--- src/rtl/cache_snoop_responder_pkg.sv ---
// Shared bus/MESI/message types for the L2 snoop path, plus snoop-result and responder FSM enums.
package cache_snoop_responder_pkg;

   typedef enum logic [2:0] {NULL, READ, WRITE, INVALIDATE, RWIM} bus_struct;
   typedef enum logic [1:0] {I, S, E, M} mesi_struct;
   typedef enum logic [1:0] {N_NULL, SNOOP_READ_REQ, SNOOP_READ_WITH_M, SNOOP_INVALID_CMD} n_struct;

   typedef enum logic [1:0] {NOHIT, HIT, HITM} snoop_t;
   typedef enum logic [2:0] {ST_IDLE, ST_LOOKUP, ST_RESPOND, ST_WRITEBACK, ST_NOTIFY} resp_state_t;

   // Ops that pull the line's data to another cache.
   function automatic logic is_read_like(input bus_struct op);
      return (op == READ) || (op == RWIM);
   endfunction

endpackage

--- src/rtl/cache_snoop_responder_decode.sv ---
// Combinational snoop decode: (op, hit, MESI state) -> snoop result, message and follow-up actions.
module cache_snoop_decode
   import cache_snoop_responder_pkg::*;
(
   input  bus_struct  op_i,
   input  logic       hit_i,
   input  mesi_struct state_i,
   output snoop_t     snoop_o,
   output n_struct    msg_o,
   output logic       need_wb_o,
   output logic       need_notify_o,
   output logic       proto_err_set_o
);

   always_comb begin
      snoop_o         = NOHIT;
      msg_o           = N_NULL;
      need_wb_o       = 1'b0;
      need_notify_o   = 1'b0;
      proto_err_set_o = 1'b0;

      // A snooped WRITE never hits: only the owning cache writes the line back.
      if (hit_i && (state_i != I) && (op_i != WRITE) && (op_i != NULL)) begin
         snoop_o = (state_i == M) ? HITM : HIT;
      end

      case (op_i)
         READ:       msg_o = SNOOP_READ_REQ;
         RWIM:       msg_o = SNOOP_READ_WITH_M;
         INVALIDATE: msg_o = SNOOP_INVALID_CMD;
         default:    msg_o = N_NULL;
      endcase

      need_notify_o   = (snoop_o != NOHIT) && (msg_o != N_NULL);
      need_wb_o       = (snoop_o == HITM) && is_read_like(op_i);
      proto_err_set_o = (snoop_o == HITM) && (op_i == INVALIDATE);
   end

endmodule

--- src/rtl/cache_snoop_responder.sv ---
// Answers bus ops snooped from other caches: tag lookup, snoop result, optional writeback, MESI message.
module cache_snoop_responder
   import cache_snoop_responder_pkg::*;
#(
   parameter int ADDR_W         = 32,
   parameter int LOOKUP_TIMEOUT = 15
) (
   input  logic              clk,
   input  logic              rstb,
   input  logic              snp_valid,
   input  bus_struct         snp_op,
   input  logic [ADDR_W-1:0] snp_addr,
   output logic              snp_ready,
   output logic              lk_req,
   output logic [ADDR_W-1:0] lk_addr,
   input  logic              lk_ack,
   input  logic              lk_hit,
   input  mesi_struct        lk_state,
   output logic              rsp_valid,
   output logic              C_out,
   output logic              hitm_out,
   output logic              wb_req,
   input  logic              wb_done,
   output logic              nmsg_valid,
   output n_struct           nmsg_out,
   output logic              lk_timeout,
   output logic              proto_err
);

   localparam int TO_W = $clog2(LOOKUP_TIMEOUT + 1);

   resp_state_t       state_q, state_d;
   logic [TO_W-1:0]   cnt_q, cnt_d;
   bus_struct         op_q;
   logic [ADDR_W-1:0] addr_q;
   n_struct           msg_q;
   logic              need_wb_q, need_notify_q;
   logic              snp_ready_q, lk_req_q, rsp_valid_q, c_q, hitm_q, wb_req_q;
   logic              nmsg_valid_q, lk_timeout_q, proto_err_q;
   n_struct           nmsg_q;

   logic              accept, lk_done, to_set;
   snoop_t            dec_snoop;
   n_struct           dec_msg;
   logic              dec_wb, dec_notify, dec_perr;

   // A timed-out lookup has lk_ack low, so the decode sees a miss.
   cache_snoop_decode u_decode (
      .op_i            (op_q),
      .hit_i           (lk_ack & lk_hit),
      .state_i         (lk_state),
      .snoop_o         (dec_snoop),
      .msg_o           (dec_msg),
      .need_wb_o       (dec_wb),
      .need_notify_o   (dec_notify),
      .proto_err_set_o (dec_perr)
   );

   assign accept = (state_q == ST_IDLE) && snp_valid && (snp_op != NULL);

   always_comb begin
      state_d = state_q;
      cnt_d   = cnt_q;
      lk_done = 1'b0;
      to_set  = 1'b0;
      case (state_q)
         ST_IDLE: begin
            cnt_d = '0;
            if (accept) state_d = ST_LOOKUP;
         end
         ST_LOOKUP: begin
            cnt_d = cnt_q + 1'b1;
            if (lk_ack) begin
               lk_done = 1'b1;
               state_d = ST_RESPOND;
            end else if (cnt_d == TO_W'(LOOKUP_TIMEOUT)) begin
               lk_done = 1'b1;
               to_set  = 1'b1;
               state_d = ST_RESPOND;
            end
         end
         ST_RESPOND: begin
            if (need_wb_q)          state_d = ST_WRITEBACK;
            else if (need_notify_q) state_d = ST_NOTIFY;
            else                    state_d = ST_IDLE;
         end
         ST_WRITEBACK: if (wb_done) state_d = ST_NOTIFY;
         ST_NOTIFY:    state_d = ST_IDLE;
         default:      state_d = ST_IDLE;
      endcase
   end

   // Outputs are registered from the next state so each strobe lines up with its state.
   always_ff @(posedge clk or negedge rstb) begin
      if (!rstb) begin
         state_q       <= ST_IDLE;
         cnt_q         <= '0;
         op_q          <= NULL;
         addr_q        <= '0;
         msg_q         <= N_NULL;
         need_wb_q     <= 1'b0;
         need_notify_q <= 1'b0;
         snp_ready_q   <= 1'b1;
         lk_req_q      <= 1'b0;
         rsp_valid_q   <= 1'b0;
         c_q           <= 1'b0;
         hitm_q        <= 1'b0;
         wb_req_q      <= 1'b0;
         nmsg_valid_q  <= 1'b0;
         nmsg_q        <= N_NULL;
         lk_timeout_q  <= 1'b0;
         proto_err_q   <= 1'b0;
      end else begin
         state_q <= state_d;
         cnt_q   <= cnt_d;
         if (accept) begin
            op_q   <= snp_op;
            addr_q <= snp_addr;
         end
         if (lk_done) begin
            msg_q         <= dec_msg;
            need_wb_q     <= dec_wb;
            need_notify_q <= dec_notify;
         end
         snp_ready_q  <= (state_d == ST_IDLE);
         lk_req_q     <= (state_d == ST_LOOKUP);
         rsp_valid_q  <= (state_d == ST_RESPOND);
         c_q          <= lk_done && (dec_snoop != NOHIT);
         hitm_q       <= lk_done && (dec_snoop == HITM);
         wb_req_q     <= (state_d == ST_WRITEBACK);
         nmsg_valid_q <= (state_d == ST_NOTIFY);
         nmsg_q       <= (state_d == ST_NOTIFY) ? msg_q : N_NULL;
         lk_timeout_q <= lk_timeout_q | to_set;
         proto_err_q  <= proto_err_q | (lk_done & dec_perr);
      end
   end

   assign snp_ready  = snp_ready_q;
   assign lk_req     = lk_req_q;
   assign lk_addr    = addr_q;
   assign rsp_valid  = rsp_valid_q;
   assign C_out      = c_q;
   assign hitm_out   = hitm_q;
   assign wb_req     = wb_req_q;
   assign nmsg_valid = nmsg_valid_q;
   assign nmsg_out   = nmsg_q;
   assign lk_timeout = lk_timeout_q;
   assign proto_err  = proto_err_q;

endmodule
--- config.mk ---
export PLATFORM = asap7
export DESIGN_NAME = cache_snoop_responder
export DESIGN_NICKNAME = d
export VERILOG_FILES = /design/src/rtl/cache_snoop_responder_pkg.sv /design/src/rtl/cache_snoop_responder_decode.sv /design/src/rtl/cache_snoop_responder.sv
export SDC_FILE = /design/constraint.sdc
export NUM_CORES = 1
export LEC_CHECK = 0
export BUFFER_PORTS_ARGS = -buffer_cell BUFx3_ASAP7_75t_R
export CAP_MARGIN = 5
export CORE_MARGIN = 1.2
export CORE_UTILIZATION = 45
export CORNER = WC
export CTS_CLUSTER_DIAMETER = 25
export DETAILED_ROUTE_END_ITERATION = 12
export PLACE_DENSITY = 0.69
export SYNTH_ARGS = -nofsm -noshare
export SYNTH_HDL_FRONTEND = slang
export SYNTH_HIERARCHICAL = 1
export SYNTH_MINIMUM_KEEP_SIZE = 0
export SYNTH_SLANG_ARGS = --single-unit
--- constraint.sdc ---
# times in ps, capacitances in fF
create_clock -name clk -period 415 [get_ports clk]
set_input_delay 41.5 -clock clk [delete_from_list [all_inputs] [get_ports clk]]
set_output_delay 41.5 -clock clk [all_outputs]
set_load 2 [all_outputs]
==> out/results.ini <==
[timing]
fmax_mhz = 2810
fin_tns_setup_ps = 0
timing.final.crit_period_ps = 355.9
setup_viol = 0
worst_slack_ps = 59.10
finalMaxSlewViolations = 0
grt_setup_unrepaired = false
worst_slew_pin_slew_ps = 125.8
period_share_pct = 85.76
max_slew_margin_pct = 60.69
final_hold_viol_count = 0
skew_ps = 8.781

[min_path]
holdPathEnd = op_q[2]
hold_start = snp_op[2]
holdPathStages = 3
hold_class = in -> reg

[detailed_routing]
drt_first_pass_iters = 4
wirelength_um = 787
vias = 2923
drt-wirelength-per-cell_um = 1.444
viasPerCell = 5.363
ant_nets = 0
drt_iter0_drc = 44
drc = 0

[critical_path]
cp-start-kind = flip-flop
cp_top_family = simple AND/OR/NAND/NOR gates
cp_cell_sequence = AND4x2 -> AND2x6 -> BUFx2 -> AO21x1
reg2reg_depth = 4
crit_path_max_incr_delay_ps = 101
arrival_ps = 417
reg2reg_from = state_q[0]
path_class = reg -> reg
required_ps = 476
cp_max_fo = 26
worst-path-buf-inv = 1
r2r_slack_ps = 59
end_kind = flip-flop
crit_slowest_cell = DFFASRHQNx1
r2r_end = lk_addr[13]

[placed_design]
gp_congestion = 0.5209
pre_cts_slack_ps = 68.47
port_buffers = 85
dpl.hpwl_um = 556.9
place_area_um2 = 49.06

[outcome]
status = finished clean

[yosys]
syn_area_per_cell_um2 = 0.1466
synth_compound_area_share_pct = 16.14
synthAdderAreaFrac_pct = 0
synth_top_area_share_pct = 55.28
synth_xor_area_share_pct = 0.4556
synthTopCellsByArea = DFFASRHQNx1, AO21x1, NOR2x1
yosysTopAreaCell = DFFASRHQNx1
netlist_area_um2 = 38.40
ys.flop_type = DFFASRHQNx1
synthSimpleGateAreaFrac_pct = 15.95
synthCells = 262
seq_area_frac_synth_pct = 55.28
synth_cell_type_count = 29
synth_commonest_cells = INVx1, DFFASRHQNx1, AO21x1
ys_ff_latch = 56
yosysWarnings = 33
synthArstFlopShare_pct = 100.0
synth_comb_area_leader = compound AO/OA/AOI/OAI gates
yosysMostFrequentCell = INVx1

[cts]
root_buffer = BUFx2
cts_tree = done
cts_sinks = 56
clk_path_buf_depth = 2
numCtsBuffers = 5
clk_pin_slew_ps = 67
h-tree-depth = 2
insertion_delay_ps = 85

[die]
die_area_um2 = 135.4
die_h_um = 11.64
io_pins = 86
die_w_um = 11.64
coreArea_um2 = 81.79
start_util_pct = 46.95
rows = 33

[power_and_ir_drop]
ir_drop_uv = 2873
p_per_area_nw_per_um2 = 10620
p_total_w = 0.0005848
leakagePower_nw = 545.6

[global_routing]
grt_max_degree = 27
grtUsageTotal_pct = 7.163
grt_pass1_vias = 2848
grt_pass1_wl_um = 1277
overflow = 0

[layout]
design_area_um2 = 55.04
syn2layout_area_growth_pct = 43.32
drive_gt1_share_pct = 43.01
antenna_cells = 0
final_nets = 523

[job]
maxCapViolations = 0

[through the flow]
stage	hold slack, ps	cells	utilization, %
global route	0.2636	545	67.29
detailed placement	76.18	463	59.98
floorplan	-1.342	317	-
CTS	1.268	542	67.02
global placement	75.43	463	59.98
finish	4.949	545	67.29
[routing by layer]
| layer | track usage (%) | wire length [um] |
|---|---|---|
| M7 | 0 | 0 |
| M6 | 0 | 0 |
| M5 | 2.701 | 48 |
| M4 | 2.177 | 62 |
| M3 | 14.54 | 384 |
| M2 | 15.65 | 292 |
[state kept, by name (all words and copies together) (netlist names), 2 cells and up]
name      count
lk_addr      32
op_q          3
nmsg_out      2
cnt_q         4
msg_q         2
state_q       2
[cells by family (layout without fill, tap and decap cells)]
| kind of cell | Yosys count | in the layout |
|---|---|---|
| xor+xnor | 1 | 1 |
| compound gates | 63 | 63 |
| buf+inv | 74 | 236 |
| simple gates | 67 | 67 |
| other cells | 1 | 56 |
| flops | 56 | 56 |
[area by class of cell]
class | count | area [um^2]
inverter | 61 | 2.712
tie | 56 | 2.449
timing repair buffer | 169 | 13.79
sequential | 56 | 21.23
clock inverter | 1 | 0.07290
multi-input combinational | 131 | 12.50
tap | 66 | 1.925
clock buffer | 5 | 0.3645
fill | 472 | 26.75
[worst max path at each step]
stage	slack, ps	end	depth (start not counted)	from
global placement	74	need_wb_q	5	state_q[1]
detailed placement	68	lk_addr[13]	4	state_q[0]
global route	50	lk_addr[9]	4	state_q[0]
CTS	62	lk_addr[13]	4	state_q[0]
finish	59	lk_addr[13]	4	state_q[0]
floorplan	82	need_wb_q	7	op_q[0]
[placed cells by master, fill, tap and decap left out]
cell type,synthesis,routed
AND2x6,1,1
BUFx2,2,85
TIEHIx1,1,56
DFFASRHQNx1,56,56
AND4x2,1,1
AND3x2,1,1
OA21x2,12,12
INVx1,60,60
INVx4,1,1
AND3x1,4,4
XOR2x1,1,1
NAND2x1,4,4
BUFx6f,2,3
OR2x2,3,3
OA211x2,2,2
OA31x2,1,1
AOI211x1,1,1
NOR2x2,2,2
AO21x2,2,2
BUFx3,5,86
INVx3,0,1
OR4x1,1,1
OA22x2,1,1
OR3x1,9,9
AO32x1,1,1
AND2x2,4,4
NOR2x1,37,37
AO21x1,39,39
OAI21x1,4,4
[worst min-delay path, cell delays in order]
cell    delay (ps)
BUFx2           23
BUFx3           26
AO21x2          36
[report_power, final]
group,total [W],internal [W],switching [W]
clock network,0.0000465,0.0000107,0.0000358
logic,0.000302,0.000160,0.000142
registers,0.000236,0.000197,0.0000389
[what timing repair did]
item / 4_1_cts / 5_1_grt
setup buffers: 0 / 0
gates resized for setup: 0 / 0
hold buffers: 73 / 3
endpoints found under the hold margin: 78 / 4
(Power assumes the default switching activity.)
